This design was run with a modified .lib file in place of the original IHP SG13G2 PDK's. Gate delays, capacitances and power were changed (see the excerpt below), so these are not the results of the original IHP SG13G2. The PDK's .lef, .gds and wire RC files are unchanged.

### src/rtl/id_pkg.sv
// Shared decode definitions for the instruction-decode stage: field widths,
// opcode/funct encodings, ALU-op bit positions, decode record and reset values.
package id_pkg;

  localparam int INST_W       = 32;
  localparam int DATA_W       = 32;
  localparam int REG_AW       = 5;
  localparam int IMM_W        = 16;
  localparam int SHAMT_W      = 5;
  localparam int ALUOP_W_DFLT = 16;
  localparam int ALU_USED     = 12;  // bits above this stay zero

  // primary opcodes
  localparam logic [5:0] OP_SPECIAL = 6'b000000;
  localparam logic [5:0] OP_ADDIU   = 6'b001001;
  localparam logic [5:0] OP_SLTI    = 6'b001010;
  localparam logic [5:0] OP_SLTIU   = 6'b001011;
  localparam logic [5:0] OP_ANDI    = 6'b001100;
  localparam logic [5:0] OP_ORI     = 6'b001101;
  localparam logic [5:0] OP_XORI    = 6'b001110;
  localparam logic [5:0] OP_LUI     = 6'b001111;

  // SPECIAL funct codes
  localparam logic [5:0] FN_SLL  = 6'b000000;
  localparam logic [5:0] FN_SRL  = 6'b000010;
  localparam logic [5:0] FN_SRA  = 6'b000011;
  localparam logic [5:0] FN_ADDU = 6'b100001;
  localparam logic [5:0] FN_SUBU = 6'b100011;
  localparam logic [5:0] FN_AND  = 6'b100100;
  localparam logic [5:0] FN_OR   = 6'b100101;
  localparam logic [5:0] FN_XOR  = 6'b100110;
  localparam logic [5:0] FN_NOR  = 6'b100111;
  localparam logic [5:0] FN_SLT  = 6'b101010;
  localparam logic [5:0] FN_SLTU = 6'b101011;

  // bit positions inside the one-hot ALU-op bus
  localparam logic [3:0] ALU_AND  = 4'd0;
  localparam logic [3:0] ALU_OR   = 4'd1;
  localparam logic [3:0] ALU_XOR  = 4'd2;
  localparam logic [3:0] ALU_NOR  = 4'd3;
  localparam logic [3:0] ALU_ADDU = 4'd4;
  localparam logic [3:0] ALU_SUBU = 4'd5;
  localparam logic [3:0] ALU_SLT  = 4'd6;
  localparam logic [3:0] ALU_SLTU = 4'd7;
  localparam logic [3:0] ALU_SLL  = 4'd8;
  localparam logic [3:0] ALU_SRL  = 4'd9;
  localparam logic [3:0] ALU_SRA  = 4'd10;
  localparam logic [3:0] ALU_LUI  = 4'd11;

  // how the 16-bit immediate becomes a 32-bit operand
  typedef enum logic [1:0] {
    EXT_NONE,
    EXT_ZERO,
    EXT_SIGN,
    EXT_UPPER
  } ext_sel_e;

  // decode record; ALU op kept as an index so its bus width stays a top parameter
  typedef struct packed {
    logic              rd1;
    logic              rd2;
    logic [REG_AW-1:0] wd;
    logic              wreg;
    logic              shamt_op;  // operand 1 is the shift amount
    ext_sel_e          ext;       // operand 2 immediate form
    logic              alu_vld;
    logic [3:0]        alu_idx;
  } dec_t;

  localparam dec_t              RST_DEC  = '0;
  localparam logic [DATA_W-1:0] RST_DATA = '0;
  localparam logic [REG_AW-1:0] RST_ADDR = '0;

  // three-register ALU form: both sources read, result to rd
  function automatic dec_t dec_rtype(input logic [3:0] idx, input logic [REG_AW-1:0] rd);
    dec_t d;
    d         = RST_DEC;
    d.rd1     = 1'b1;
    d.rd2     = 1'b1;
    d.wd      = rd;
    d.wreg    = 1'b1;
    d.alu_vld = 1'b1;
    d.alu_idx = idx;
    return d;
  endfunction

  // register/immediate form: rs read, immediate as operand 2, result to rt
  function automatic dec_t dec_itype(input logic [3:0] idx, input ext_sel_e ext,
                                     input logic [REG_AW-1:0] rt);
    dec_t d;
    d         = RST_DEC;
    d.rd1     = 1'b1;
    d.wd      = rt;
    d.wreg    = 1'b1;
    d.ext     = ext;
    d.alu_vld = 1'b1;
    d.alu_idx = idx;
    return d;
  endfunction

endpackage

### src/rtl/id_imm_ext.sv
// Immediate extender: zero-, sign- or upper-half placement of a 16-bit field.
module id_imm_ext
  import id_pkg::*;
(
  input  logic [IMM_W-1:0]  imm,
  input  ext_sel_e          sel,
  output logic [DATA_W-1:0] ext
);

  // select extension form; EXT_NONE yields zero so unused operands stay clean
  always_comb begin
    ext = '0;
    case (sel)
      EXT_ZERO:  ext = {{(DATA_W-IMM_W){1'b0}}, imm};
      EXT_SIGN:  ext = {{(DATA_W-IMM_W){imm[IMM_W-1]}}, imm};
      EXT_UPPER: ext = {imm, {(DATA_W-IMM_W){1'b0}}};
      default:   ext = '0;
    endcase
  end

endmodule

### src/rtl/id.sv
// Instruction decode stage. Read addresses/enables are combinational from
// inst_i; ALU op, operands and destination are registered one cycle later.
// Optional: define ID_SHIFT_INST_EN to decode SLL/SRL/SRA; otherwise those
// funct codes (including the all-zero word) decode as invalid.
module id
  import id_pkg::*;
#(
  parameter int ALUOP_W = ALUOP_W_DFLT
) (
  input  logic               clk,
  input  logic               rst,
  input  logic [INST_W-1:0]  inst_i,
  input  logic [DATA_W-1:0]  reg1_data_i,
  input  logic [DATA_W-1:0]  reg2_data_i,
  output logic [REG_AW-1:0]  reg1_addr_o,
  output logic [REG_AW-1:0]  reg2_addr_o,
  output logic               reg1_read_o,
  output logic               reg2_read_o,
  output logic [ALUOP_W-1:0] aluop_o,
  output logic [DATA_W-1:0]  reg1_o,
  output logic [DATA_W-1:0]  reg2_o,
  output logic [REG_AW-1:0]  wd_o,
  output logic               wreg_o
);

  logic [5:0]         op, funct;
  logic [REG_AW-1:0]  rs, rt, rd;
  logic [SHAMT_W-1:0] shamt;
  logic [IMM_W-1:0]   imm;

  assign op    = inst_i[31:26];
  assign rs    = inst_i[25:21];
  assign rt    = inst_i[20:16];
  assign rd    = inst_i[15:11];
  assign shamt = inst_i[10:6];
  assign funct = inst_i[5:0];
  assign imm   = inst_i[15:0];

  dec_t               dec;
  logic [ALUOP_W-1:0] aluop;
  logic [DATA_W-1:0]  imm1, imm2;
  logic [DATA_W-1:0]  opnd1, opnd2;

  // opcode/funct decode; anything unrecognised leaves the all-zero record
  always_comb begin
    dec = RST_DEC;
    case (op)
      OP_SPECIAL: begin
        case (funct)
          FN_AND:  dec = dec_rtype(ALU_AND,  rd);
          FN_OR:   dec = dec_rtype(ALU_OR,   rd);
          FN_XOR:  dec = dec_rtype(ALU_XOR,  rd);
          FN_NOR:  dec = dec_rtype(ALU_NOR,  rd);
          FN_ADDU: dec = dec_rtype(ALU_ADDU, rd);
          FN_SUBU: dec = dec_rtype(ALU_SUBU, rd);
          FN_SLT:  dec = dec_rtype(ALU_SLT,  rd);
          FN_SLTU: dec = dec_rtype(ALU_SLTU, rd);
`ifdef ID_SHIFT_INST_EN
          FN_SLL, FN_SRL, FN_SRA: begin
            // rt is shifted by shamt; rs is not an operand
            dec          = dec_rtype(ALU_SLL, rd);
            dec.rd1      = 1'b0;
            dec.shamt_op = 1'b1;
            if (funct == FN_SRL) dec.alu_idx = ALU_SRL;
            if (funct == FN_SRA) dec.alu_idx = ALU_SRA;
          end
`endif
          default: dec = RST_DEC;
        endcase
      end
      OP_ANDI:  dec = dec_itype(ALU_AND,  EXT_ZERO, rt);
      OP_ORI:   dec = dec_itype(ALU_OR,   EXT_ZERO, rt);
      OP_XORI:  dec = dec_itype(ALU_XOR,  EXT_ZERO, rt);
      OP_ADDIU: dec = dec_itype(ALU_ADDU, EXT_SIGN, rt);
      OP_SLTI:  dec = dec_itype(ALU_SLT,  EXT_SIGN, rt);
      OP_SLTIU: dec = dec_itype(ALU_SLTU, EXT_SIGN, rt);
      OP_LUI: begin
        // no register source: operand 1 is zero, operand 2 the upper immediate
        dec     = dec_itype(ALU_LUI, EXT_UPPER, rt);
        dec.rd1 = 1'b0;
      end
      default: dec = RST_DEC;
    endcase
  end

  // expand ALU index to the one-hot bus
  always_comb begin
    aluop = '0;
    if (dec.alu_vld) aluop[dec.alu_idx] = 1'b1;
  end

  id_imm_ext u_imm_ext (
    .imm (imm),
    .sel (dec.ext),
    .ext (imm2)
  );

  assign imm1 = dec.shamt_op ? {{(DATA_W-SHAMT_W){1'b0}}, shamt} : RST_DATA;

  // operand select: register data when read, else decoded immediate
  always_comb begin
    opnd1 = dec.rd1 ? reg1_data_i : imm1;
    opnd2 = dec.rd2 ? reg2_data_i : imm2;
  end

  // read port drive; reset forces the combinational side quiet too
  always_comb begin
    reg1_addr_o = rst ? RST_ADDR : rs;
    reg2_addr_o = rst ? RST_ADDR : rt;
    reg1_read_o = rst ? 1'b0 : dec.rd1;
    reg2_read_o = rst ? 1'b0 : dec.rd2;
  end

  // ID/EX register; async reset drops whatever decode is in flight
  always_ff @(posedge clk or posedge rst) begin
    if (rst) begin
      aluop_o <= '0;
      reg1_o  <= RST_DATA;
      reg2_o  <= RST_DATA;
      wd_o    <= RST_ADDR;
      wreg_o  <= 1'b0;
    end else begin
      aluop_o <= aluop;
      reg1_o  <= opnd1;
      reg2_o  <= opnd2;
      wd_o    <= dec.wd;
      wreg_o  <= dec.wreg;
    end
  end

endmodule

### config.mk
export PLATFORM = ihp-sg13g2
export DESIGN_NAME = id
export DESIGN_NICKNAME = d
export VERILOG_FILES = /design/src/rtl/id_pkg.sv /design/src/rtl/id_imm_ext.sv /design/src/rtl/id.sv
export SDC_FILE = /design/constraint.sdc
export NUM_CORES = 1
export LEC_CHECK = 0
export ABC_AREA = 1
export BUFFER_PORTS_ARGS = -buffer_cell sg13g2_buf_4
export CAP_MARGIN = 20
export CORE_ASPECT_RATIO = 0.7
export CORE_MARGIN = 24
export CORE_UTILIZATION = 50
export CTS_CLUSTER_DIAMETER = 100
export DETAILED_ROUTE_END_ITERATION = 6
export LIB_FILES = /design/modified/sg13g2_stdcell_typ_1p20V_25C.lib
export PLACE_DENSITY = 0.91
export SETUP_SLACK_MARGIN = 0.3
export SYNTH_ARGS = -nofsm -noshare
export SYNTH_HDL_FRONTEND = slang
export SYNTH_SLANG_ARGS = --single-unit
### constraint.sdc
create_clock -name clk -period 4.02 [get_ports clk]
set_input_delay 0.804 -clock clk [delete_from_list [all_inputs] [get_ports clk]]
set_output_delay 0.804 -clock clk [all_outputs]
set_load 0.1 [all_outputs]
### ihp-sg13g2_excerpts/config.mk
# Excerpt of ihp-sg13g2/config.mk
# A value set with ?= is a default, which the design's own settings replace.
export DONT_USE_CELLS += \
sg13g2_lgcp_1 \
sg13g2_sighold \
sg13g2_slgcp_1 \
sg13g2_dfrbp_2
export IO_PLACER_V ?= Metal2
export IO_PLACER_H ?= Metal3
export MIN_ROUTING_LAYER    ?= Metal2
export MAX_ROUTING_LAYER    ?= Metal5
### ihp-sg13g2_excerpts/tech.lef
# Excerpt of ihp-sg13g2/lef/sg13g2_tech.lef
LAYER Metal2
  TYPE ROUTING ;
  DIRECTION VERTICAL ;
  PITCH 0.48 ;
  WIDTH 0.20 ;
END Metal2
LAYER Metal3
  TYPE ROUTING ;
  DIRECTION HORIZONTAL ;
  PITCH 0.42 ;
  WIDTH 0.20 ;
END Metal3
LAYER Metal4
  TYPE ROUTING ;
  DIRECTION VERTICAL ;
  PITCH 0.48 ;
  WIDTH 0.20 ;
END Metal4
LAYER Metal5
  TYPE ROUTING ;
  DIRECTION HORIZONTAL ;
  PITCH 0.42 ;
  WIDTH 0.20 ;
END Metal5
# Excerpt of ihp-sg13g2/lef/sg13g2_stdcell.lef
SITE CoreSite
  CLASS CORE ;
  SIZE 0.48 BY 3.78 ;
END CoreSite
### ihp-sg13g2_excerpts/setRC.tcl
# Excerpt of ihp-sg13g2/setRC.tcl
# kohm/um and pF/um, for estimates until the routed wires are extracted.
set_layer_rc -layer Metal2 -resistance 2.53519E-03 -capacitance 1.69121E-04
set_layer_rc -layer Metal3 -resistance 1.54329E-03 -capacitance 1.82832E-04
set_layer_rc -layer Metal4 -resistance 6.31424E-04 -capacitance 1.66454E-04
set_layer_rc -layer Metal5 -resistance 6.84051E-04 -capacitance 8.57431E-05
set_wire_rc -signal -resistance 2.07259E-03 -capacitance 1.73072E-04
set_wire_rc -clock -resistance 2.48603E-03 -capacitance 1.44812E-04
### ihp-sg13g2_excerpts/modified/cells.lib
/* modified .lib (not the original values) */
/* Excerpt of the modified library that the flow read. It holds, for a selection of cell families,
   the type with the most total area after synthesis of run 1. It also covers part of the worst
   setup path after layout of run 1. Some of that path's arcs have their delay table, with only the
   index points near the path's slews and loads. The other tables are samples, cut to their first
   index points. Other cells, attributes and tables are omitted. */
/* /design/modified/sg13g2_stdcell_typ_1p20V_25C.lib (modified) */
library (sg13g2_stdcell_typ_1p20V_25C) {
  delay_model : table_lookup;
  capacitive_load_unit (1,pf);
  leakage_power_unit : "1pW";
  time_unit : "1ns";
  voltage_unit : "1V";
  input_threshold_pct_fall : 50;
  input_threshold_pct_rise : 50;
  nom_voltage : 1.2;
  output_threshold_pct_fall : 50;
  output_threshold_pct_rise : 50;
  slew_lower_threshold_pct_fall : 20;
  slew_lower_threshold_pct_rise : 20;
  slew_upper_threshold_pct_fall : 80;
  slew_upper_threshold_pct_rise : 80;
  power_lut_template (POWER_7x7ds1) {
    variable_1 : input_transition_time;
    variable_2 : total_output_net_capacitance;
  }
  lu_table_template (TIMING_DELAY_7x7ds1) {
    variable_1 : input_net_transition;
    variable_2 : total_output_net_capacitance;
  }
  power_lut_template (passive_POWER_7x1ds1) {
    variable_1 : input_transition_time;
  }
  cell (sg13g2_a21oi_1) {
    area : 9.072;
    cell_leakage_power : 95.0159;
    pin (Y) {
      direction : "output";
      function : "!((A1*A2)+B1)";
      internal_power () {
        related_pin : "B1";
        rise_power (POWER_7x7ds1) {
          index_1 ("0.0186, 0.0966, 0.174");
          index_2 ("0.001, 0.0234");
          values ( \
            "0.00171973, 0.00206285", \
            "0.00167415, 0.00187201", \
            "0.00179224, 0.00181331" \
          );
        }
      }
    }
    pin (A1) {
      direction : "input";
      capacitance : 0.00289336;
    }
    pin (A2) {
      direction : "input";
      capacitance : 0.00292751;
    }
    pin (B1) {
      direction : "input";
      capacitance : 0.00276316;
    }
  }
  cell (sg13g2_a21oi_2) {
    area : 14.5152;
    pin (Y) {
      direction : "output";
      function : "!((A1*A2)+B1)";
      timing () {
        related_pin : "A2";
        timing_sense : negative_unate;
        timing_type : combinational;
        cell_fall (TIMING_DELAY_7x7ds1) {
          index_1 ("0.0966, 0.174");
          index_2 ("0.001, 0.0468");
          values ( \
            "0.0680135, 0.173559", \
            "0.0857702, 0.205504" \
          );
        }
      }
    }
    pin (A1) {
      direction : "input";
      capacitance : 0.00558052;
    }
    pin (A2) {
      direction : "input";
      capacitance : 0.00583707;
    }
    pin (B1) {
      direction : "input";
      capacitance : 0.00541451;
    }
  }
  cell (sg13g2_and2_1) {
    area : 9.072;
    cell_leakage_power : 116.969;
    pin (X) {
      direction : "output";
      function : "(A*B)";
      timing () {
        related_pin : "A";
        timing_sense : positive_unate;
        timing_type : combinational;
        cell_rise (TIMING_DELAY_7x7ds1) {
          index_1 ("0.0186, 0.0966");
          index_2 ("0.001, 0.0234, 0.039");
          values ( \
            "0.0815459, 0.166151, 0.219906", \
            "0.121139, 0.206941, 0.260603" \
          );
        }
      }
    }
    pin (A) {
      direction : "input";
      capacitance : 0.00213575;
    }
    pin (B) {
      direction : "input";
      capacitance : 0.00213034;
    }
  }
  cell (sg13g2_buf_16) {
    area : 45.36;
    cell_leakage_power : 1122.17;
    pin (X) {
      direction : "output";
      function : "A";
    }
    pin (A) {
      direction : "input";
      capacitance : 0.0150039;
    }
  }
  cell (sg13g2_buf_4) {
    area : 14.5152;
    pin (X) {
      direction : "output";
      function : "A";
      timing () {
        related_pin : "A";
        timing_sense : positive_unate;
        timing_type : combinational;
        cell_rise (TIMING_DELAY_7x7ds1) {
          index_1 ("0.0186, 0.0966, 0.174, 0.3294");
          index_2 ("0.001, 0.0936, 0.156");
          values ( \
            "0.0800749, 0.165513, 0.215258", \
            "0.127195, 0.21397, 0.263456", \
            "0.160538, 0.250107, 0.299403", \
            "0.210198, 0.305831, 0.353879" \
          );
        }
      }
    }
    pin (A) {
      direction : "input";
      capacitance : 0.00325789;
    }
  }
  cell (sg13g2_dfrbpq_1) {
    area : 48.9888;
    cell_leakage_power : 408.413;
    pin (Q) {
      direction : "output";
      function : "IQ";
      timing () {
        related_pin : "CLK";
        timing_sense : non_unate;
        timing_type : rising_edge;
        cell_rise (TIMING_DELAY_7x7ds1) {
          index_1 ("0.0186, 0.0966, 0.174");
          index_2 ("0.001, 0.0234, 0.039");
          values ( \
            "0.243847, 0.345627, 0.4132", \
            "0.302457, 0.405135, 0.472889", \
            "0.342501, 0.44499, 0.512727" \
          );
        }
      }
    }
    pin (CLK) {
      direction : "input";
      capacitance : 0.00196647;
      internal_power () {
        rise_power (passive_POWER_7x1ds1) {
          index_1 ("0.0186, 0.0966, 0.174");
          values ( \
            "0.0100526, 0.00970106, 0.00972508" \
          );
        }
      }
    }
    pin (D) {
      direction : "input";
      capacitance : 0.00100793;
    }
    pin (RESET_B) {
      direction : "input";
      capacitance : 0.00361153;
    }
    ff (IQ,IQN) {
      clear : "RESET_B'";
      clocked_on : "CLK";
      next_state : "D";
    }
  }
  cell (sg13g2_inv_1) {
    area : 5.4432;
    cell_leakage_power : 78.124;
    pin (Y) {
      direction : "output";
      function : "!(A)";
      timing () {
        related_pin : "A";
        timing_sense : negative_unate;
        timing_type : combinational;
        cell_fall (TIMING_DELAY_7x7ds1) {
          index_1 ("0.0186, 0.0966, 0.174");
          index_2 ("0.001, 0.0234");
          values ( \
            "0.0258489, 0.0937927", \
            "0.0515895, 0.153205", \
            "0.0655288, 0.197464" \
          );
        }
      }
      internal_power () {
        related_pin : "A";
        rise_power (POWER_7x7ds1) {
          index_1 ("0.0186, 0.0966");
          index_2 ("0.001, 0.0234, 0.039");
          values ( \
            "0.00119951, 0.0015425, 0.00153778", \
            "0.00119916, 0.00135157, 0.00141213" \
          );
        }
      }
    }
    pin (A) {
      direction : "input";
      capacitance : 0.00212191;
    }
  }
  cell (sg13g2_nand2_1) {
    area : 7.2576;
    cell_leakage_power : 103.182;
    pin (Y) {
      direction : "output";
      function : "!(A*B)";
      timing () {
        related_pin : "B";
        timing_sense : negative_unate;
        timing_type : combinational;
        cell_rise (TIMING_DELAY_7x7ds1) {
          index_1 ("0.174, 0.3294, 0.6408");
          index_2 ("0.001, 0.0234");
          values ( \
            "0.0824224, 0.210125", \
            "0.105065, 0.277939", \
            "0.13282, 0.376805" \
          );
        }
      }
    }
    pin (A) {
      direction : "input";
      capacitance : 0.00285707;
    }
    pin (B) {
      direction : "input";
      capacitance : 0.00294834;
    }
  }
  cell (sg13g2_nand3_1) {
    area : 9.072;
    pin (Y) {
      direction : "output";
      function : "!(A*B*C)";
      timing () {
        related_pin : "A";
        timing_sense : negative_unate;
        timing_type : combinational;
        cell_fall (TIMING_DELAY_7x7ds1) {
          index_1 ("0.174, 0.3294, 0.6408");
          index_2 ("0.001, 0.0234");
          values ( \
            "0.107042, 0.315411", \
            "0.135183, 0.389009", \
            "0.17606, 0.502111" \
          );
        }
      }
    }
    pin (A) {
      direction : "input";
      capacitance : 0.00285097;
    }
    pin (B) {
      direction : "input";
      capacitance : 0.0029794;
    }
    pin (C) {
      direction : "input";
      capacitance : 0.00294938;
    }
  }
  cell (sg13g2_nor2_1) {
    area : 7.2576;
    cell_leakage_power : 89.5574;
    pin (Y) {
      direction : "output";
      function : "!(A+B)";
    }
    pin (A) {
      direction : "input";
      capacitance : 0.00273661;
    }
    pin (B) {
      direction : "input";
      capacitance : 0.00262715;
    }
  }
  cell (sg13g2_nor2_2) {
    area : 10.8864;
    pin (Y) {
      direction : "output";
      function : "!(A+B)";
      timing () {
        related_pin : "B";
        timing_sense : negative_unate;
        timing_type : combinational;
        cell_rise (TIMING_DELAY_7x7ds1) {
          index_1 ("0.0186, 0.0966");
          index_2 ("0.0234, 0.039, 0.0648");
          values ( \
            "0.156921, 0.229061, 0.347222", \
            "0.210522, 0.284282, 0.403271" \
          );
        }
      }
    }
    pin (A) {
      direction : "input";
      capacitance : 0.00522299;
    }
    pin (B) {
      direction : "input";
      capacitance : 0.00504389;
    }
  }
  cell (sg13g2_o21ai_1) {
    area : 9.072;
    cell_leakage_power : 86.1152;
    pin (Y) {
      direction : "output";
      function : "!((A1+A2)*B1)";
      timing () {
        related_pin : "A1";
        timing_sense : negative_unate;
        timing_type : combinational;
        cell_rise (TIMING_DELAY_7x7ds1) {
          index_1 ("0.0186, 0.0966");
          index_2 ("0.001, 0.0234");
          values ( \
            "0.0922413, 0.308605", \
            "0.131581, 0.353324" \
          );
        }
      }
    }
    pin (A1) {
      direction : "input";
      capacitance : 0.00310183;
    }
    pin (A2) {
      direction : "input";
      capacitance : 0.00307335;
    }
    pin (B1) {
      direction : "input";
      capacitance : 0.00295286;
    }
  }
  cell (sg13g2_tielo) {
    area : 7.2576;
    cell_leakage_power : 43.386;
    pin (L_LO) {
      direction : "output";
      function : "0";
    }
  }
}
The following results are with the modified .lib, not the original.
The excerpt's cells in the synthesized netlist of run 1
{"cell_type": "dfrbpq_1", "count": 79, "area_um2": 3870.1}
{"cell_type": "a21oi_1", "count": 53, "area_um2": 480.8}
{"cell_type": "inv_1", "count": 79, "area_um2": 430.0}
{"cell_type": "o21ai_1", "count": 38, "area_um2": 344.7}
{"cell_type": "nand2_1", "count": 41, "area_um2": 297.6}
{"cell_type": "buf_16", "count": 3, "area_um2": 136.1}
{"cell_type": "and2_1", "count": 10, "area_um2": 90.7}
{"cell_type": "nor2_1", "count": 9, "area_um2": 65.3}
{"cell_type": "nor2_2", "count": 6, "area_um2": 65.3}
{"cell_type": "nand3_1", "count": 6, "area_um2": 54.4}
{"cell_type": "buf_4", "count": 3, "area_um2": 43.5}
{"cell_type": "a21oi_2", "count": 2, "area_um2": 29.0}
{"cell_type": "tielo", "count": 1, "area_um2": 7.3}
{"cell_type": "types not in the excerpt (6)", "count": 21, "area_um2": 210.4}
{"cell_type": "all cells", "count": 351, "area_um2": 6125.4}

Worst setup path after layout of run 1, arc by arc
Extracted parasitics: loads include the wires, and delays are computed at the effective capacitance, not at the whole load.
{"block": "layout_launch", "path_type": "input -> output", "port_arrival_ns": 0.8040}
{"cell_type": "buf_4", "arc": "A to X", "edges": "rise to rise", "wire_delay_in_ns": 0.0001, "input_slew_ns": 0.0002, "load_cap_pF": 0.0069, "cell_delay_ns": 0.0744, "t_out_ns": 0.8785}
{"cell_type": "inv_1", "arc": "A to Y", "edges": "rise to fall", "wire_delay_in_ns": 0.0000, "input_slew_ns": 0.0269, "load_cap_pF": 0.0110, "cell_delay_ns": 0.0605, "t_out_ns": 0.9390}
{"cell_type": "nor2_2", "arc": "B to Y", "edges": "fall to rise", "wire_delay_in_ns": 0.0001, "input_slew_ns": 0.0524, "load_cap_pF": 0.0268, "cell_delay_ns": 0.1956, "t_out_ns": 1.1347}
{"cell_type": "nand3_1", "arc": "A to Y", "edges": "rise to fall", "wire_delay_in_ns": 0.0003, "input_slew_ns": 0.1993, "load_cap_pF": 0.0121, "cell_delay_ns": 0.2188, "t_out_ns": 1.3538}
{"cell_type": "nand2_1", "arc": "B to Y", "edges": "fall to rise", "wire_delay_in_ns": 0.0002, "input_slew_ns": 0.1808, "load_cap_pF": 0.0132, "cell_delay_ns": 0.1538, "t_out_ns": 1.5078}
{"cell_type": "a21oi_2", "arc": "A2 to Y", "edges": "rise to fall", "wire_delay_in_ns": 0.0001, "input_slew_ns": 0.1167, "load_cap_pF": 0.0384, "cell_delay_ns": 0.1616, "t_out_ns": 1.6694}
{"cell_type": "nor2_1", "arc": "B to Y", "edges": "fall to rise", "wire_delay_in_ns": 0.0006, "input_slew_ns": 0.1459, "load_cap_pF": 0.0042, "cell_delay_ns": 0.1403, "t_out_ns": 1.8104}
{"cell_type": "buf_4", "arc": "A to X", "edges": "rise to rise", "wire_delay_in_ns": 0.0000, "input_slew_ns": 0.1193, "load_cap_pF": 0.1042, "cell_delay_ns": 0.2320, "t_out_ns": 2.0424}
{"block": "layout_path_end", "t_arrival_ns": 2.0440, "required_time_ns": 3.2160, "slack_ns": 1.1720}

The following results are with the modified .lib, not the original.
==> results of run 1 <==
==> worst max-delay path, cell delays in order <==
cell and delay (ps):
buf_4 70, inv_1 60, nor2_2 200, nand3_1 220, nand2_1 150, a21oi_2 160
nor2_1 140, buf_4 230
==> flip-flops by register name, indices dropped and copies added (netlist names) <==
register,flops
aluop_o,9
reg1_o,32
wreg_o,1
reg2_o,32
wd_o,5
==> area by class of cell <==
cell class                 instances  area (sq um)
tie                                7         50.80
clock buffer                      17         391.9
multi-input combinational        171          1497
timing repair buffer             220          2961
clock inverter                     1         5.443
sequential                        79          3870
fill                             422          2270
inverter                          79         430.0
==> metal layers <==
metal	global-route usage, %	vias to the layer above	wire length, um
Metal5	0	-	7
Metal2	25.25	1448	9877
Metal3	14.69	77	7797
Metal4	0.1425	2	527
Metal1	-	1582	-
==> logic make-up after synthesis <==
family	Yosys count	share of synthesized area (%)
buffers and inverters	100	12.26
AND/OR/NAND/NOR	76	10.10
other	1	0.1185
AO/OA/AOI/OAI	95	14.34
flip-flops	79	63.18
==> power breakdown <==
group	total, W	switching [W]	internal (W)
logic	0.000185	0.000138	0.0000478
clock network	0.000350	0.000173	0.000177
registers	0.000988	0.00000321	0.000985
total	0.00152	0.000314	0.00121
==> path summary, 6_finish.rpt <==
| check | cells after the start | to | from | slack, ps |
|---|---|---|---|---|
| min in group asynchronous | 3 | wd_o[3] | rst | 1120 |
| max in group asynchronous | 6 | reg1_o[26] | rst | 2170 |
| max | 8 | reg2_read_o | inst_i[5] | 1170 |
| min | 3 | reg1_o[13] | reg1_data_i[13] | 610 |
==> stage by stage <==
stage          instance area (sq um)  std cells  worst slack, ps  utilization, %  hold slack [ps]
2_1_floorplan                   6169        357            671.5               -            909.3
5_1_grt                         9206        574             1012           80.22            569.3
3_3_place_gp                    8809        556             1274           76.76            981.2
4_1_cts                         9206        574             1186           80.22            598.6
3_5_place_dp                    8809        556             1190           76.76            982.9
6_report                        9206        574             1172           80.22            614.1
==> placed cells by master, fill, tap and decap left out, types with 2 or more instances in the layout <==
cell / n
inv_1: 80
a21oi_2: 2
nand3_1: 6
buf_1: 32
buf_4: 189
and2_1: 10
nand2_2: 3
nand2_1: 41
dfrbpq_1: 79
nor2_2: 6
buf_8: 16
tielo: 7
a21oi_1: 53
o21ai_1: 38
nor2_1: 9
==> results.toml, run 1 <==
[run_status]
outcome = "complete, but fails checks"
violations = "fanout limit"

[global_route]
grt_pass1_vias = 3201
grt_use_total_pct = 9.684
overflow = 0
grt_pass1_wl_um = 26290
grt_max_degree = 17
grt_antenna_before_repair = 0

[die]
initial_utilization_pct = 53.38
ios = 196
dieArea_sq_um = 25350
die_w_um = 180.3
die_h_um = 140.6
tap_cells = 0
core_region_area_sq_um = 11480
row_count = 23

[cts]
cts_setup_buffers = 0
root_buffer = "buf_4"
clk_pin_slew_ps = 40
post_cts_resized = 0
cts.path.max_buffers = 2
cts_tree = "built"
ctsHtreeMaxLevel = 4
hold_buffers = 0
cts.sinks = 79
cts_inserted_buffers = 17

[cells_and_area]
diodes = 0
drive_gt1_share_pct = 37.80
fin_nets = 673
area_delta_synth_final_pct = 50.30

[synth]
avgSynthCellArea_sq_um = 17.45
seq_area_frac_synth_pct = 63.18
synth_area_leaders = "dfrbpq_1, a21oi_1, inv_1, o21ai_1, nand2_1"
yosys.area.top_type = "dfrbpq_1"
synth-seq-cells = 79
yosysWarnings = 1
synthTopCellsByCount = "dfrbpq_1, inv_1, a21oi_1"
synth_top_flop_cell = "dfrbpq_1"
synth_cells = 351
synth_top_area_share_pct = 63.18
synth_cell_types = 19
netlist_area_sq_um = 6125

[power]
pwr_density_cell_nw_per_um2 = 165.5
power_w = 0.001524
ir_drop_uv = 3739
p_leak_nw = 191.2

[detailed_routing]
drtIter0Drc = 212
vias = 3109
drt_pass1_iterations = 4
wl_um = 18210
avgRoutedWirePerCell_um = 31.72
avgViaCountPerCell = 5.416
drtAntennaViolNets = 0
drcViolationCount = 0

[placed_design]
detailed_place_hpwl_um = 14860
io_buffers = 188
gp_congestion = 0.5986

[worst_setup_path]
arrival_ps = 2040
path_class = "in2out"
crit_path_max_fanout = 8
end_kind = "primary output"
critPathRequiredTime_ps = 3220
cp-start-kind = "primary input"

[sta]
rsz0062_at_grt = "no"
setup_viol = 0
drv_fanout = 1
setup_tns_ps = 0
fin_crit_sh_pct = 70.85
drv_slew = 0
period_minus_slack_ps = 2848
timing.final.hold_violations = 0
tightest_slew_ps = 299.5
relSlewSlack_pct = 88.06
timing.fmax_ghz = 0.3511

[min_path]
hp-class = "in2reg"

[run]
maxCapViolCount = 0
No activity file was read; power rests on OpenSTA's default activity.
==> inputs of run 2 (changes only) <==
Settings changed: CORE_UTILIZATION 50 to 42, PLACE_DENSITY 0.91 to 0.81.
Clock period 4.02 ns to 2.5 ns, I/O delays scaled along.
The following results are with the modified .lib, not the original.
==> results.toml, run 2 (synthesis gave the netlist of run 1 again) <==
[run_status]
outcome = "complete, but fails checks"
violations = "fanout limit"

[worst_setup_path]
crit_path_max_fanout = 6
arrival_ps = 1630
critPathRequiredTime_ps = 2000
end_kind = "primary output"
cp-start-kind = "primary input"
path_class = "in2out"

[cts]
clk_pin_slew_ps = 30
hold_buffers = 0
cts.sinks = 79
ctsHtreeMaxLevel = 4
cts_inserted_buffers = 17
cts_tree = "built"
root_buffer = "buf_8"
cts.path.max_buffers = 2

[placed_design]
place_ws_ps = 262.8
gp_congestion = 0.6263
io_buffers = 188
detailed_place_hpwl_um = 14940

[sta]
fin_crit_sh_pct = 85.31
rsz0062_at_grt = "no"
setup_tns_ps = 0
period_minus_slack_ps = 2133
timing.fmax_ghz = 0.4689
drv_slew = 0
timing.final.hold_violations = 0
fin_ws_ps = 367.2
holdWs_ps = 356.7
drv_fanout = 1
tightest_slew_ps = 305.6
setup_viol = 0
relSlewSlack_pct = 87.81

[power]
p_leak_nw = 294.1
internal-power_w = 0.002229
p_clk_share_pct = 32.6
p_switching_w = 0.0005723
ir_drop_uv = 6619
p_seq_share_pct = 56.8
power_w = 0.002802
pwr_density_cell_nw_per_um2 = 289.3
p_comb_share_pct = 10.6
swShare_pct = 20.43

[die]
core_region_area_sq_um = 14150
row_count = 26
die_w_um = 192.3
ios = 196
die_h_um = 149.0
initial_utilization_pct = 43.28
tap_cells = 0
dieArea_sq_um = 28670

[global_route]
grt_antenna_before_repair = 0
grt_pass1_vias = 3174
grt_pass1_wl_um = 25140
overflow = 0
grt_use_total_pct = 8.225
grt_max_degree = 17

[detailed_routing]
drtAntennaViolNets = 0
metal3_length_um = 7908
wl_metal2_um = 9447
metal4WireLength_um = 459
wl_um = 17810
vias = 3001
avgViaCountPerCell = 5.112
drt_pass1_iterations = 4
drtIter0Drc = 121
avgRoutedWirePerCell_um = 30.35
top_layer_used = "Metal4"
drcViolationCount = 0

[cells_and_area]
fin_nets = 686
layout_common_cells = "buf_4, inv_1, dfrbpq_1"
drive_gt1_share_pct = 37.82
n_fill_cell = 668
seqCellArea_sq_um = 3870
reg_top3 = "reg1_o: 32 flops, reg2_o: 32 flops, aluop_o: 9 flops"
diodes = 0
multiInputGateArea_sq_um = 1510
area_delta_synth_final_pct = 58.09
final_common_cell = "buf_4"

[run]
maxCapViolCount = 0

[min_path]
hold_start = "reg1_data_i[7]"
hold_path_end = "reg1_o[7]"
hold_depth = 3
hp-class = "in2reg"
## run 2: worst max-delay path: stages
cell	delay, ps
buf_4	70
inv_1	70
nor2_2	170
nand3_1	220
nand2_2	130
a21oi_2	130
nor2_2	180
buf_8	170
## run 2: power by group through the flow
stage / combinational, W / sequential (W) / clock, W
after global routing: 0.000317 / 0.00159 / 0.000977
after global placement: 0.000293 / 0.00161 / 0
after detailed placement: 0.000297 / 0.00161 / 0
after floorplan: 0.0000936 / 0.00170 / 0
after CTS: 0.000299 / 0.00159 / 0.000931
final: 0.000298 / 0.00159 / 0.000912
## run 2: worst max path at each step
stage / start / end / slack (ps) / cells past startpoint
after floorplan: inst_i[27] / reg2_read_o / 220 / 7
after global placement: inst_i[27] / reg2_read_o / 320 / 7
after detailed placement: inst_i[27] / reg2_read_o / 260 / 7
after CTS: inst_i[5] / reg2_read_o / 330 / 8
after global routing: inst_i[5] / reg2_read_o / 230 / 8
final: inst_i[5] / reg2_read_o / 370 / 8
## run 2: layout make-up
cell class	count	area share, %
clock inverters	1	0.05621
tie cells	7	0.5246
multi-input cells	171	15.59
flip-flops and latches	79	39.97
repair buffers	233	31.68
inverters	79	4.441
clock buffers	17	7.738
## run 2: metal layers
metal | global-route usage (%) | vias up
Metal2 | 20.53 | 1335
Metal1 | - | 1612
Metal4 | 0.09518 | 0
Metal3 | 13.12 | 54
Metal5 | 0 | -
## run 2: what timing repair did
action,4_1_cts,5_1_grt
pin swaps,1,3
setup buffers,1,5
endpoints found under the setup margin,1,2
endpoints found under the hold margin,0,0
resized for setup,1,1
## run 2: metrics by stage
step           util, %  cell area [sq um]  cells
3_3_place_gp     62.68               8871    563
2_1_floorplan        -               6180    357
4_1_cts          68.13               9642    582
3_5_place_dp     62.68               8871    563
5_1_grt          68.42               9683    587
6_report         68.42               9683    587
==> inputs of run 3 (changes only) <==
Settings changed: ABC_AREA 1 to 0, CORE_UTILIZATION 42 to 41, CTS_CLUSTER_SIZE from default to 8, GPL_TIMING_DRIVEN from default to 0.
The following results are with the modified .lib, not the original.
==> results.toml, run 3 <==
[run_status]
outcome = "complete, but fails checks"
violations = "fanout limit"

[cts]
cts.path.max_buffers = 2
ctsHtreeMaxLevel = 4
root_buffer = "buf_8"
hold_buffers = 0
cts.sinks = 79
clk_pin_slew_ps = 30
cts_tree = "built"
cts_inserted_buffers = 17

[sta]
period_minus_slack_ps = 2150
drv_slew = 0
relSlewSlack_pct = 71.08
drv_fanout = 1
setup_viol = 0
timing.final.hold_violations = 0
fin_crit_sh_pct = 85.99
tightest_slew_ps = 725.1
timing.fmax_ghz = 0.4652
setup_tns_ps = 0
rsz0062_at_grt = "yes"

[cells_and_area]
area_delta_synth_final_pct = 69.25
reg_top3 = "reg1_o: 32 flops, reg2_o: 32 flops, aluop_o: 9 flops"
multiInputGateArea_sq_um = 1555
fin_cells = 564
fin_nets = 663
layout_common_cells = "buf_4, dfrbpq_1, buf_1"
fin_util_pct = 73.58
seqCellArea_sq_um = 3870
n_fill_cell = 584
diodes = 0
drive_gt1_share_pct = 40.25
final_common_cell = "buf_4"

[placed_design]
io_buffers = 187
place_inst = 527
gp_congestion = 0.6208
detailed_place_hpwl_um = 15060

[die]
row_count = 25
die_w_um = 191.1
initial_utilization_pct = 43.48
ios = 196
die_h_um = 148.2
dieArea_sq_um = 28310
core_region_area_sq_um = 13520
tap_cells = 0

[run]
maxCapViolCount = 0

[synth]
yosysWarnings = 1
seq_area_frac_synth_pct = 65.86
synth_area_leaders = "dfrbpq_1, o21ai_1, and2_1, inv_1, a22oi_1"
synth_cell_types = 21
synth-seq-cells = 79
synth_top_flop_cell = "dfrbpq_1"
synth_cells = 307
yosys.area.top_type = "dfrbpq_1"
synth_most_common_cell = "dfrbpq_1"
netlist_area_sq_um = 5877
synth_top_area_share_pct = 65.86
synthTopCellsByCount = "dfrbpq_1, inv_1, o21ai_1"
avgSynthCellArea_sq_um = 19.14

[min_path]
hold_start = "reg1_data_i[0]"
hold_path_end = "reg1_o[0]"
hold_depth = 2
hp-class = "in2reg"

[global_route]
grt_use_total_pct = 8.775
overflow = 0
grt_antenna_before_repair = 0
grt_pass1_wl_um = 26500
grt_max_degree = 17
grt_pass1_vias = 3262

[worst_setup_path]
crit_path_max_fanout = 6
critPathRequiredTime_ps = 2000
arrival_ps = 1650
cp-start-kind = "primary input"
path_class = "in2out"
end_kind = "primary output"

[detailed_routing]
drt_pass1_iterations = 4
avgRoutedWirePerCell_um = 32.52
avgViaCountPerCell = 5.238
wl_um = 18340
drtIter0Drc = 179
drcViolationCount = 0
vias = 2954
drtAntennaViolNets = 0

[power]
p_leak_nw = 259.4
ir_drop_uv = 6401
pwr_density_cell_nw_per_um2 = 284.1
power_w = 0.002825
==> run 3: cell count changes in the layout (fill, tap and decap cells not counted), moves of 14 or more <==
cell	delta
buf_1	+14
nand2_1	-18
inv_1	-39
a21oi_1	-47
a22oi_1	+16
and2_1	+22
==> run 3: final cells by class <==
type,instances,share of cell area (%)
flip-flops and latches,79,38.91
repair buffers,233,32.07
multi-input cells,162,15.63
clock buffers,17,7.534
plain buffers,24,3.028
inverters,41,2.262
tie cells,7,0.5108
clock inverters,1,0.05472
==> run 3: report_power, final <==
group	switching (W)	internal [W]
Clock	0.000352	0.000565
Sequential	0.00000508	0.00159
Combinational	0.000228	0.0000872
==> run 3: worst max path at each step <==
| stage | startpoint | end | slack (ps) | cells past startpoint |
|---|---|---|---|---|
| after floorplan | inst_i[27] | reg2_read_o | 210 | 6 |
| after global placement | inst_i[30] | reg1_read_o | -80 | 8 |
| after detailed placement | inst_i[27] | reg2_read_o | -190 | 10 |
| after CTS | inst_i[5] | reg2_o[12] | 300 | 18 |
| after global routing | inst_i[5] | reg1_read_o | 290 | 8 |
| final | inst_i[27] | reg2_read_o | 350 | 10 |
==> run 3: per-stage QoR <==
step           hold WS (ps)  setup slack, ps  area (sq um)
2_1_floorplan         618.4            209.9          5931
4_1_cts               346.6            301.6          9785
5_1_grt               337.3            294.6          9947
3_3_place_gp          691.7           -77.67          8646
3_5_place_dp          692.5           -189.8          8842
6_report              366.5            350.2          9947
==> run 3: kinds of logic after synthesis <==
kind of cell,after synthesis,synth area share [%]
simple gates,96,15.01
compound gates,66,11.04
other cells,1,0.1235
buf+inv,65,7.966
flops,79,65.86
==> run 3: layer usage <==
layer / vias up / global-route usage (%) / wire [um]
Metal2: 1337 / 20.87 / 9273
Metal3: 54 / 14.78 / 8813
Metal1: 1563 / - / -
Metal4: 0 / 0.1275 / 253
Metal5: - / 0 / 0
==> run 3: worst max-delay path: stages <==
cell,delay (ps)
buf_4,80
nor2_2,110
and4_1,240
nand2_2,100
buf_8,120
buf_16,80
buf_16,80
buf_16,80
nor2_2,110
buf_8,150
==> run 3: timing repair <==
action / CTS / global route
pin swaps: 3 / 4
setup buffers: 15 / 4
gates resized for setup: 13 / 11
endpoints found under the setup margin: 2 / 10
